### config.mk
export PLATFORM = asap7
export DESIGN_NAME = io_handler_mc_flat
export DESIGN_NICKNAME = d
export VERILOG_FILES = /design/src/rtl/io_handler_mc_if.sv /design/src/rtl/io_handler_mc.sv /design/src/flat_wrapper.sv
export SDC_FILE = /design/constraint.sdc
export NUM_CORES = 1
export LEC_CHECK = 0
export BUFFER_PORTS_ARGS = -buffer_cell BUFx4_ASAP7_75t_R
export CAP_MARGIN = 20
export CORE_MARGIN = 1.2
export CORE_UTILIZATION = 53
export CORNER = WC
export CTS_CLUSTER_SIZE = 12
export DETAILED_ROUTE_END_ITERATION = 7
export PLACE_DENSITY_LB_ADDON = 0.05
export SKIP_CTS_REPAIR_TIMING = 1
export SLEW_MARGIN = 15
export SYNTH_ARGS = -nofsm -noshare
export SYNTH_HDL_FRONTEND = slang
export SYNTH_SLANG_ARGS = --single-unit
### constraint.sdc
# times in ps, capacitances in fF
create_clock -name clk -period 639 [get_ports clk]
set_input_delay 31.95 -clock clk [delete_from_list [all_inputs] [get_ports clk]]
set_output_delay 31.95 -clock clk [all_outputs]
set_load 3 [all_outputs]
### src/rtl/io_handler_mc_if.sv
// CPU-side IO bus plus external pins for io_handler_mc.
// The master side is the CPU/pin driver, the slave side is the handler.
interface io_handler_mc_if #(
    parameter int unsigned DATA_W = 8
);
    logic [2:0]        io_addr;
    logic              io_write;
    logic              io_read;
    logic [DATA_W-1:0] io_wdata;
    logic [DATA_W-1:0] io_rdata;
    logic              io_irq;
    logic [DATA_W-1:0] io_in;
    logic [DATA_W-1:0] io_out;

    modport master (
        output io_addr, io_write, io_read, io_wdata, io_in,
        input  io_rdata, io_irq, io_out
    );

    modport slave (
        input  io_addr, io_write, io_read, io_wdata, io_in,
        output io_rdata, io_irq, io_out
    );
endinterface

### src/rtl/io_handler_mc.sv
// Register-mapped IO port with change-capture input FIFO, sticky overflow and level irq.
// Optional IO_HANDLER_OUT_SETCLR_EN adds OUT_SET (addr 5) and OUT_CLR (addr 6).
module io_handler_mc #(
    parameter int unsigned DATA_W     = 8,
    parameter int unsigned FIFO_DEPTH = 4
) (
    input logic          clk,
    input logic          reset,
    io_handler_mc_if.slave bus
);
    localparam int unsigned PTR_W = $clog2(FIFO_DEPTH);
    localparam int unsigned CNT_W = PTR_W + 1;

    logic [DATA_W-1:0] mem [FIFO_DEPTH];
    logic [PTR_W-1:0]  wr_ptr_q, rd_ptr_q;
    logic [CNT_W-1:0]  count_q, count_d;
    logic [DATA_W-1:0] in_q;
    logic [DATA_W-1:0] out_q, out_d;
    logic [2:0]        ctrl_q, ctrl_d;
    logic              ovf_q, ovf_d;
    logic [DATA_W-1:0] rdata_q, rdata_d;
    logic              irq_q, irq_d;

    logic              empty, full, pop, change, push, ovf_set;
    logic [DATA_W-1:0] status;

    always_comb begin
        empty   = (count_q == '0);
        full    = (count_q == CNT_W'(FIFO_DEPTH));
        pop     = bus.io_read && (bus.io_addr == 3'd1) && !empty;
        change  = ctrl_q[0] && (bus.io_in != in_q);
        // A pop in the same cycle frees a slot, so a full FIFO still accepts the push.
        push    = change && (!full || pop);
        ovf_set = change && full && !pop;
        count_d = count_q + CNT_W'(push) - CNT_W'(pop);

        status      = '0;
        status[0]   = empty;
        status[1]   = full;
        status[2]   = ovf_q;
        status[7:3] = 5'(count_q);

        out_d  = out_q;
        ctrl_d = ctrl_q;
        ovf_d  = ovf_q;
        if (bus.io_write) begin
            case (bus.io_addr)
                3'd0: out_d = bus.io_wdata;
                3'd2: ctrl_d = bus.io_wdata[2:0];
                3'd3: if (bus.io_wdata[2]) ovf_d = 1'b0;
`ifdef IO_HANDLER_OUT_SETCLR_EN
                3'd5: out_d = out_q | bus.io_wdata;
                3'd6: out_d = out_q & ~bus.io_wdata;
`endif
                default: ;
            endcase
        end
        if (ovf_set) ovf_d = 1'b1;

        irq_d = (ctrl_d[1] && (count_d != '0)) || (ctrl_d[2] && ovf_d);

        rdata_d = rdata_q;
        if (bus.io_read) begin
            case (bus.io_addr)
                3'd0:    rdata_d = out_q;
                3'd1:    rdata_d = empty ? '0 : mem[rd_ptr_q];
                3'd2:    rdata_d = DATA_W'(ctrl_q);
                3'd3:    rdata_d = status;
                default: rdata_d = '0;
            endcase
        end
    end

    always_ff @(posedge clk) begin
        if (reset) begin
            wr_ptr_q <= '0;
            rd_ptr_q <= '0;
            count_q  <= '0;
            in_q     <= '0;
            out_q    <= '0;
            ctrl_q   <= '0;
            ovf_q    <= 1'b0;
            rdata_q  <= '0;
            irq_q    <= 1'b0;
        end else begin
            if (push) begin
                mem[wr_ptr_q] <= bus.io_in;
                wr_ptr_q      <= wr_ptr_q + PTR_W'(1);
            end
            if (pop) rd_ptr_q <= rd_ptr_q + PTR_W'(1);
            count_q <= count_d;
            in_q    <= bus.io_in;
            out_q   <= out_d;
            ctrl_q  <= ctrl_d;
            ovf_q   <= ovf_d;
            rdata_q <= rdata_d;
            irq_q   <= irq_d;
        end
    end

    assign bus.io_rdata = rdata_q;
    assign bus.io_irq   = irq_q;
    assign bus.io_out   = out_q;
endmodule

### src/flat_wrapper.sv
// flat-port wrapper written by rule: the top's interface ports become plain ports
module io_handler_mc_flat 
#(
    parameter int unsigned DATA_W     = 8,
    parameter int unsigned FIFO_DEPTH = 4
)
  (clk, reset, bus_io_addr, bus_io_write, bus_io_read, bus_io_wdata, bus_io_in, bus_io_rdata, bus_io_irq, bus_io_out);
  io_handler_mc_if #(.DATA_W(DATA_W)) bus_i ();
  input logic clk;
  input logic reset;
  input wire logic [$bits(bus_i.io_addr)-1:0] bus_io_addr;
  input wire logic [$bits(bus_i.io_write)-1:0] bus_io_write;
  input wire logic [$bits(bus_i.io_read)-1:0] bus_io_read;
  input wire logic [$bits(bus_i.io_wdata)-1:0] bus_io_wdata;
  input wire logic [$bits(bus_i.io_in)-1:0] bus_io_in;
  output wire logic [$bits(bus_i.io_rdata)-1:0] bus_io_rdata;
  output wire logic [$bits(bus_i.io_irq)-1:0] bus_io_irq;
  output wire logic [$bits(bus_i.io_out)-1:0] bus_io_out;
  assign bus_i.io_addr = bus_io_addr;
  assign bus_i.io_write = bus_io_write;
  assign bus_i.io_read = bus_io_read;
  assign bus_i.io_wdata = bus_io_wdata;
  assign bus_i.io_in = bus_io_in;
  assign bus_io_rdata = bus_i.io_rdata;
  assign bus_io_irq = bus_i.io_irq;
  assign bus_io_out = bus_i.io_out;
  io_handler_mc #(.DATA_W(DATA_W), .FIFO_DEPTH(FIFO_DEPTH)) u_core (.clk(clk), .reset(reset), .bus(bus_i));
endmodule
==> key figures, run 1 <==
Power
  • Peak supply drop: 0.00164 V
  • Pwr/cell area: 4120 nW/µm²
  • Tot Pwr: 232 µW
  • LEAKAGE: between 700 and 800 nW

STA
  • Final worst slack: 50.0 ps
  • Hold Slack: 6.04 ps
  • Final Skew: 9.61 ps
  • Setup TNS: 0 ps
  • Tmin final: 589 ps
  • Worst slew margin: 34.8%
  • Worst Max-Slew Pin Slew: 209 ps
  • Fin crit share: between 90 and 100%
  • Max Fclk: 1700 MHz
  • RSZ-0062 raised after global routing: false
  • Final setup fails: 0
  • Fin. max-slew vios: 0
  • Final hold violations: 0

Drt
  • DR vias: roughly 3400
  • DR vias/cell: 6.76
  • Initial drt markers: 80
  • Wirelength per Cell: between 1.5 and 2 µm
  • DR WL M4: 73 µm
  • Routed wl M3: 424 µm
  • ANT nets after route: 0
  • Routed Wire Length: 910 µm
  • First-pass DRT Iterations: 4
  • Number of remaining DRC errors: 0
  • WL M2: 378 µm

Synth
  • Seq cells post-synth: 70
  • Ranking of synthesized cells by area: DFFHQNx1 41%, OA211x2 7.3%, NAND2x1 5.7%, INVx1 5.4%, OA21x2 4.8%
  • FFs w/ async S/R, synth: 0%
  • Synth Flop Type: DFFHQNx1
  • Synthesized net count: 412
  • Top cell type's share of synthesized area: approximately two fifths
  • Commonest cells post-synth: 70 x DFFHQNx1, 61 x INVx1, 32 x NAND2x1
  • Most common cell in the synthesized netlist: DFFHQNx1
  • Cell count after synthesis: 388
  • Ys Warns: 1
  • Register area share after synthesis: 41.5%
  • Post-synth top area cell: DFFHQNx1
  • Syn avg cell area: about 0.13 µm²
  • Synth unique cells: 32
  • Mapped Area: 49.2 µm²

Global routing
  • Largest net degree at the start of global routing: 33
  • Grt ovf: 0
  • First-pass GRT wire length: 1430 µm
  • Number of global-route vias before repair: a little over 3000
  • GRT Util Overall: 7.50%

Placement
  • Dpl cells: 472
  • GP Congestion: 0.551
  • Detail Placement HPWL: between 600 and 700 µm
  • Pre-CTS setup slack: 52.9 ps
  • Post-place instance area: 53.0 µm²
  • # port buffers: 39

Clock tree
  • Inserted Clock Buffers: 9
  • Clk slew on worst S/H paths: 51 ps
  • Clock buffer depth: 2
  • Clock sinks: 70
  • H-tree depth: 3
  • Clock Latency Late Sink: 97 ps
  • Clk root buf: BUFx2
  • CTS tree: done

Cells and area
  • Register Area: ~20 µm²
  • Final instance area: 56.4 µm²
  • Footprint of the multi-input gates: 23.3 µm²
  • # diodes: 0
  • Final nets: 459
  • Layout Cells excl Fill: 509
  • Syn-to-layout area delta: 14.5%
  • Share of layout cells above drive strength 1: 39.6%
  • Fin util: between 60% and 70%
  • # fillers: 539

Setup path
  • CP delay by family, top: simple AND/OR/NAND/NOR gates
  • Setup slack, reg-to-reg: 50 ps
  • CP Max Fanout: 7
  • Worst path depth: 10
  • Peak per-stage delay on the critical path: 110 ps
  • CP Data Arrival Time: 669 ps
  • CP Capture Type: flip-flop
  • Required @ worst endpoint: around 700 ps
  • RR Startpoint: u_core.count_q[2]
  • Startpoint class of the critical path: flip-flop
  • CP cell instances: AND3x1 > OR5x1 > XOR2x2 > AND2x2 > FAx1 > XNOR2x2 > XNOR2x2 > NAND2x1 > AND2x2 > AO221x1
  • Crit Path Category: flip-flop to flip-flop
  • CP Buf/Inv Count: 0
  • R2r endpoint: u_core.bus.io_irq
  • Worst path slowest cell: OR5x1
  • FF-to-FF path depth: 10

Run status
  • Status: completed

Floorplan
  • Rows: 35
  • Initial Util: 54.5%
  • Die height: 12.0 µm
  • Core area: 90.3 µm²
  • IO Pins: 40
  • Chip width: 12.0 µm
  • Die ar.: 145 µm²

Min path
  • Worst hold stages: 3
  • Worst hold-check path type: primary input to flip-flop
  • Hold Path End: u_core.in_q[3]
  • Min-delay src: bus_io_in[3]

Run
  • Max Cap Viol: 0
[tightest hold or removal path: stages]
cell	delay [ps]
BUFx2	23
BUFx4	42
AND2x2	32
[worst max-delay path by stage]
stage / startpoint / end / slack [ps]
after global placement: u_core.count_q[2] / u_core.bus.io_irq / 58
final: u_core.count_q[2] / u_core.bus.io_irq / 50
after CTS: u_core.count_q[2] / u_core.bus.io_irq / 50
after detailed placement: u_core.count_q[2] / u_core.bus.io_irq / 53
after floorplan: u_core.count_q[1] / u_core.bus.io_irq / 12
after global routing: u_core.count_q[2] / u_core.bus.io_irq / 35
[report_power, final]
group	switching, mW	internal (mW)	total (mW)
combinational	0.0166	0.0231	0.0402
clock	0.0345	0.0375	0.0720
sequential	0.00516	0.114	0.120
total	0.0563	0.175	0.232
[metal layers]
metal  track usage, %  vias up  share of wire, %
M2               18.0     1863                42
M6                  0        0                 0
M5               3.07        0               3.7
M1                  -     1376                 -
M7                  0        -                 0
M4               1.60       39               8.0
M3               14.0      165                47
[cells by family after synthesis]
logic type,after synthesis,share of synthesized area [%]
AND/OR/NAND/NOR,117,21.4
adder cells (fa/ha/maj),1,0.415
XOR/XNOR,14,4.59
buffers and inverters,94,11.2
flip-flops,70,41.5
AO/OA/AOI/OAI,92,20.9
[cell usage in the layout (no fill, tap or decap)]
cell type  instances
XNOR2x2            3
AO21x1            20
OR5x1              1
AO221x1            5
AND3x1            23
OR3x1             23
BUFx4             39
OAI21x1            8
OR2x2              2
AND2x2            19
XOR2x2            10
AND4x1             4
AND5x1             1
OAI22x1            1
INVx3              2
AOI221x1           3
INVx1             61
OA21x2            23
DFFHQNx1          69
XNOR2x1            1
OA211x2           31
DFFHQNx2           1
BUFx4f             1
FAx1               1
BUFx2             38
OR4x1              5
INVx2              1
NAND2x1           32
BUFx10             2
NOR2x1             5
AOI211x1           1
BUFx24             1
NAND3x1            1
OR4x2              1
[state kept, by name (all words and copies together) (netlist names), named ones only]
signal,flops
u_core.wr_ptr_q,2
u_core.mem,32
u_core.ovf_q,1
u_core.bus.io_irq,1
u_core.rd_ptr_q,2
u_core.bus.io_rdata,8
u_core.bus.io_out,8
u_core.ctrl_q,3
u_core.in_q,8
u_core.count_q,3
[final cells by class]
| class | instances | area share, % |
|---|---|---|
| clock buffer | 14 | 3.00 |
| clock inverter | 1 | 0.129 |
| inverter | 63 | 4.97 |
| multi-input combinational | 224 | 41.3 |
| sequential | 70 | 36.2 |
| tap | 70 | 3.62 |
| timing repair buffer | 67 | 10.7 |
(Power assumes the default switching activity.)
==> run 2: changes to the inputs <==
- CORE_UTILIZATION: 53 -> 55
- CTS_BUF_LIST: unset -> BUFx8_ASAP7_75t_R
- REMOVE_ABC_BUFFERS: unset -> 1
==> key figures, run 2 (synthesized netlist as in run 1, its figures left out) <==
Global routing
  • First-pass GRT wire length: between 1000 and 1500 µm
  • Largest net degree at the start of global routing: 33
  • Grt ovf: 0
  • GRT Util Overall: 8.11%
  • Number of global-route vias before repair: 3021

Floorplan
  • Die ar.: ~140 µm²
  • Initial Util: 57.1%
  • Rows: 34
  • Chip width: 11.9 µm
  • Die height: 11.9 µm
  • Core area: 86.3 µm²
  • IO Pins: 40

STA
  • Worst slew margin: 31.6%
  • Worst Max-Slew Pin Slew: 219 ps
  • Final hold violations: 0
  • Final setup fails: 0
  • Fin crit share: 91.6%
  • Max Fclk: 1710 MHz
  • Setup TNS: 0 ps
  • Final Skew: 5.24 ps
  • RSZ-0062 raised after global routing: false
  • Fin. max-slew vios: 0
  • Tmin final: 585 ps

Clock tree
  • Clock buffer depth: 2
  • H-tree depth: 3
  • Clock Latency Late Sink: 76 ps
  • Inserted Clock Buffers: 9
  • Clock sinks: 70
  • CTS tree: done
  • Clk root buf: BUFx8
  • Clk slew on worst S/H paths: 25 ps

Power
  • Tot Pwr: roughly 240 µW
  • Internal cell power: 181 µW
  • Comb pwr share: between 10% and 20%
  • Part of the power in registers: 49.9%
  • Pwr/cell area: around 4400 nW/µm²
  • Psw: approximately 60 µW
  • Clk pwr share: 34.1%
  • LEAKAGE: 711 nW
  • Switching fraction of total power: ~25%
  • Peak supply drop: around 0.0016 V

Placement
  • Dpl cells: 470
  • # port buffers: 39
  • Detail Placement HPWL: 655 µm
  • Post-place instance area: 52.9 µm²
  • GP Congestion: 0.551

Cells and area
  • Final instance area: 55.2 µm²
  • Layout Cells excl Fill: 487
  • Final nets: 438
  • Syn-to-layout area delta: 12.1%
  • Most frequent cells in the layout: 69 x DFFHQNx1, 61 x INVx1, 39 x BUFx4
  • # diodes: 0
  • Max reg flops: 32
  • # fillers: 459
  • Share of layout cells above drive strength 1: 36.8%
  • Commonest non-fill, non-tap cell in the layout: DFFHQNx1
  • Largest Register: u_core.mem

Setup path
  • Crit Path Category: flip-flop to flip-flop
  • Startpoint class of the critical path: flip-flop
  • CP Data Arrival Time: 644 ps
  • Required @ worst endpoint: 698 ps
  • CP Max Fanout: 7
  • CP Capture Type: flip-flop

Drt
  • ANT nets after route: 0
  • Wirelength per Cell: 1.85 µm
  • Routed Wire Length: 900 µm
  • Initial drt markers: 114
  • First-pass DRT Iterations: 4
  • DR vias: 3306
  • DR vias/cell: 6.79
  • Number of remaining DRC errors: 0

Run
  • Max Cap Viol: 0

Min path
  • Worst hold-check path type: primary input to flip-flop

Run status
  • Status: completed
-- run 2: worst max-delay path: stages (launching register included) --
cell and delay (ps):
DFFHQNx1 101, AND3x1 36, OR5x1 111, XOR2x2 73
AND2x2 34, FAx1 26, XNOR2x2 51, XNOR2x2 57
NAND2x1 17, AND2x2 36, AO221x1 27
-- run 2: layout make-up --
cell class              count  area [µm²]  area share (%)
clock buffers              10        1.75            3.17
inverters                  63        2.80            5.07
multi-input cells         224        23.3            42.2
clock inverters             6       0.437           0.793
well taps                  68        1.98            3.59
repair buffers             46        4.49            8.14
flip-flops and latches     70        20.4            37.0
-- run 2: final timing paths --
kind | endpoint | from | slack [ps] | cells past startpoint
setup / recovery | u_core.bus.io_irq | u_core.count_q[2] | 54 | 10
hold / removal | u_core.in_q[2] | bus_io_in[2] | 8 | 2
hold reg to reg | u_core.bus.io_rdata[2] | u_core.bus.io_rdata[2] | 90 | 1
setup reg to reg | u_core.bus.io_irq | u_core.count_q[2] | 54 | 10
-- run 2: power by group through the flow --
stage / registers, mW / logic, mW / clock network, mW
2_1_floorplan: 0.124 / 0.0289 / 0
3_3_place_gp: 0.124 / 0.0383 / 0
3_5_place_dp: 0.124 / 0.0384 / 0
4_1_cts: 0.121 / 0.0387 / 0.0831
5_1_grt: 0.121 / 0.0408 / 0.0865
6_report: 0.121 / 0.0387 / 0.0827
-- run 2: per-layer routing --
layer | vias up | GRT usage (%) | routed length (µm)
M5 | 0 | 2.78 | 39
M7 | - | 0 | 0
M6 | 0 | 0 | 0
M4 | 35 | 1.91 | 73
M1 | 1335 | - | -
M3 | 177 | 14.4 | 397
M2 | 1759 | 20.8 | 390
-- run 2: per-stage QoR --
step           setup WS [ps]  utilization [%]  hold slack (ps)
3_5_place_dp            49.3             61.4             82.2
6_report                53.6             64.0             7.97
4_1_cts                 53.2             63.9           -0.151
5_1_grt                 36.1             64.0             4.97
2_1_floorplan          -66.8                -             24.7
3_3_place_gp            58.5             61.4             81.5
==> run 3: changes to the inputs <==
- clock period: 639 -> 520 ps (I/O delays scaled with it)
==> key figures, run 3 (synthesized netlist as in run 1, its figures left out) <==
Drt
  • Number of remaining DRC errors: 0
  • DR vias: 3325
  • Routed Wire Length: 932 µm
  • Initial drt markers: 113
  • WL M2: 387 µm
  • DR vias/cell: 6.55
  • DR WL M4: 72 µm
  • First-pass DRT Iterations: 4
  • Routed wl M3: 439 µm
  • Wirelength per Cell: 1.83 µm
  • ANT nets after route: 0

Power
  • Clk pwr share: 35.3%
  • Pwr/cell area: 5350 nW/µm²
  • Comb pwr share: 16.1%
  • Switching fraction of total power: around a quarter
  • LEAKAGE: ~750 nW
  • Internal cell power: roughly 230 µW
  • Peak supply drop: 0.00165 V
  • Tot Pwr: 305 µW
  • Part of the power in registers: 48.6%
  • Psw: 78.3 µW

Cells and area
  • Largest Register: u_core.mem
  • Most frequent cells in the layout: 69 x DFFHQNx1, 61 x INVx1, 39 x BUFx4
  • Share of layout cells above drive strength 1: 39.8%
  • Register Area: approximately 20 µm²
  • Fin util: 66.0%
  • Commonest non-fill, non-tap cell in the layout: DFFHQNx1
  • Final nets: 459
  • Max reg flops: 32
  • Footprint of the multi-input gates: 23.4 µm²
  • # fillers: roughly 490
  • Syn-to-layout area delta: 15.7%
  • # diodes: 0

Global routing
  • First-pass GRT wire length: ~1500 µm
  • Largest net degree at the start of global routing: 28
  • GRT Util Overall: under 10%
  • Grt ovf: 0
  • Number of global-route vias before repair: 3158

STA
  • Final setup fails: 1
  • Fin crit share: 102%
  • Final worst slack: -10.1 ps
  • RSZ-0062 raised after global routing: true
  • Final Skew: 4.52 ps
  • Worst slew margin: 57.7%
  • Max Fclk: 1890 MHz
  • Tmin final: 530 ps
  • Final hold violations: 0
  • Worst Max-Slew Pin Slew: between 100 and 150 ps
  • Fin. max-slew vios: 0

Run status
  • Status: finished with violations
  • Failing checks: setup timing

Clock tree
  • Clk slew on worst S/H paths: 25 ps
  • Clk root buf: BUFx8
  • Inserted Clock Buffers: 9
  • CTS tree: done
  • Clock sinks: 70
  • H-tree depth: 3
  • Clock Latency Late Sink: 76 ps
  • Clock buffer depth: 2

Run
  • Max Cap Viol: 0

Setup path
  • CP Capture Type: flip-flop
  • Crit Path Category: flip-flop to flip-flop
  • FF-to-FF path depth: 10
  • R2r endpoint: u_core.bus.io_irq
  • Worst path slowest cell: OR5x1
  • Setup slack, reg-to-reg: -10 ps
  • CP Max Fanout: 4
  • RR Startpoint: u_core.count_q[1]
  • CP Data Arrival Time: slightly below 600 ps
  • CP cell instances: AND3x1 > OR5x1 > XOR2x2 > AND2x4 > FAx1 > XNOR2x2 > XNOR2x2 > NAND2x1 > AND2x2 > AO221x1
  • Startpoint class of the critical path: flip-flop
  • Peak per-stage delay on the critical path: 92 ps
  • Required @ worst endpoint: 580 ps
  • Worst setup path endpoint: u_core.bus.io_irq
  • Most used cell, CP: XNOR2x2
  • Crit. Startpoint: u_core.count_q[1]

Placement
  • Detail Placement HPWL: 678 µm
  • Pre-CTS setup slack: -14.2 ps
  • # port buffers: 39
  • GP Congestion: 0.559

Floorplan
  • Initial Util: 57.1%
  • IO Pins: 40
  • Rows: 34
  • Chip width: 11.9 µm
  • Die height: 11.9 µm
  • Core area: approximately 86 µm²
  • Die ar.: 141 µm²

Min path
  • Worst hold-check path type: primary input to flip-flop
run 3: worst min-delay path by stage:
stage                             from                 to  slack [ps]  cells past startpoint
final                     bus_io_in[6]     u_core.in_q[6]           1                      2
after global routing      bus_io_in[6]     u_core.in_q[6]         0.3                      2
after CTS                        reset  u_core.count_q[1]         -10                      2
after detailed placement         reset  u_core.count_q[1]          74                      2
after global placement           reset  u_core.count_q[1]          74                      2
after floorplan                  reset  u_core.count_q[1]          19                      1
run 3: metal layers:
layer	track usage [%]	part of all wire [%]	vias to the layer above
M1	-	-	1378
M2	20.2	42	1758
M5	2.36	3.5	0
M3	16.0	47	151
M6	0	0	0
M7	0	0	-
M4	2.95	7.7	38
run 3: per-stage QoR:
step / std cells / cell area [µm²] / setup TNS [ps] / hold slack (ps)
3_5_place_dp: 485 / 54.0 / -14.2 / 74.4
6_report: 508 / 56.9 / -10.1 / 1.39
2_1_floorplan: 357 / 46.5 / -653 / 18.8
3_3_place_gp: 485 / 54.0 / -8.58 / 74.2
4_1_cts: 501 / 56.4 / -12.0 / -9.99
5_1_grt: 508 / 56.9 / -25.8 / 0.299
run 3: final cells by class:
type,count,share of cell area (%)
multi-input combinational,224,41.0
sequential,70,35.9
timing repair buffer,67,10.7
inverter,63,4.92
tap,68,3.48
clock buffer,10,3.07
clock inverter,6,0.973
run 3: worst max-delay path: cells and delay by family, from the launching register on:
| kind | cells | cell delay, ps |
|---|---|---|
| AO/OA/AOI/OAI | 1 | 27 |
| adder cells (fa/ha/maj) | 1 | 25 |
| flip-flops | 1 | 82 |
| XOR/XNOR | 3 | 173 |
| AND/OR/NAND/NOR | 5 | 207 |
run 3: power groups by stage:
| stage | clock network (mW) | registers [mW] | logic, mW |
|---|---|---|---|
| 2_1_floorplan | 0 | 0.152 | 0.0354 |
| 3_3_place_gp | 0 | 0.152 | 0.0478 |
| 3_5_place_dp | 0 | 0.152 | 0.0481 |
| 4_1_cts | 0.108 | 0.148 | 0.0484 |
| 5_1_grt | 0.112 | 0.149 | 0.0518 |
| 6_report | 0.108 | 0.148 | 0.0490 |
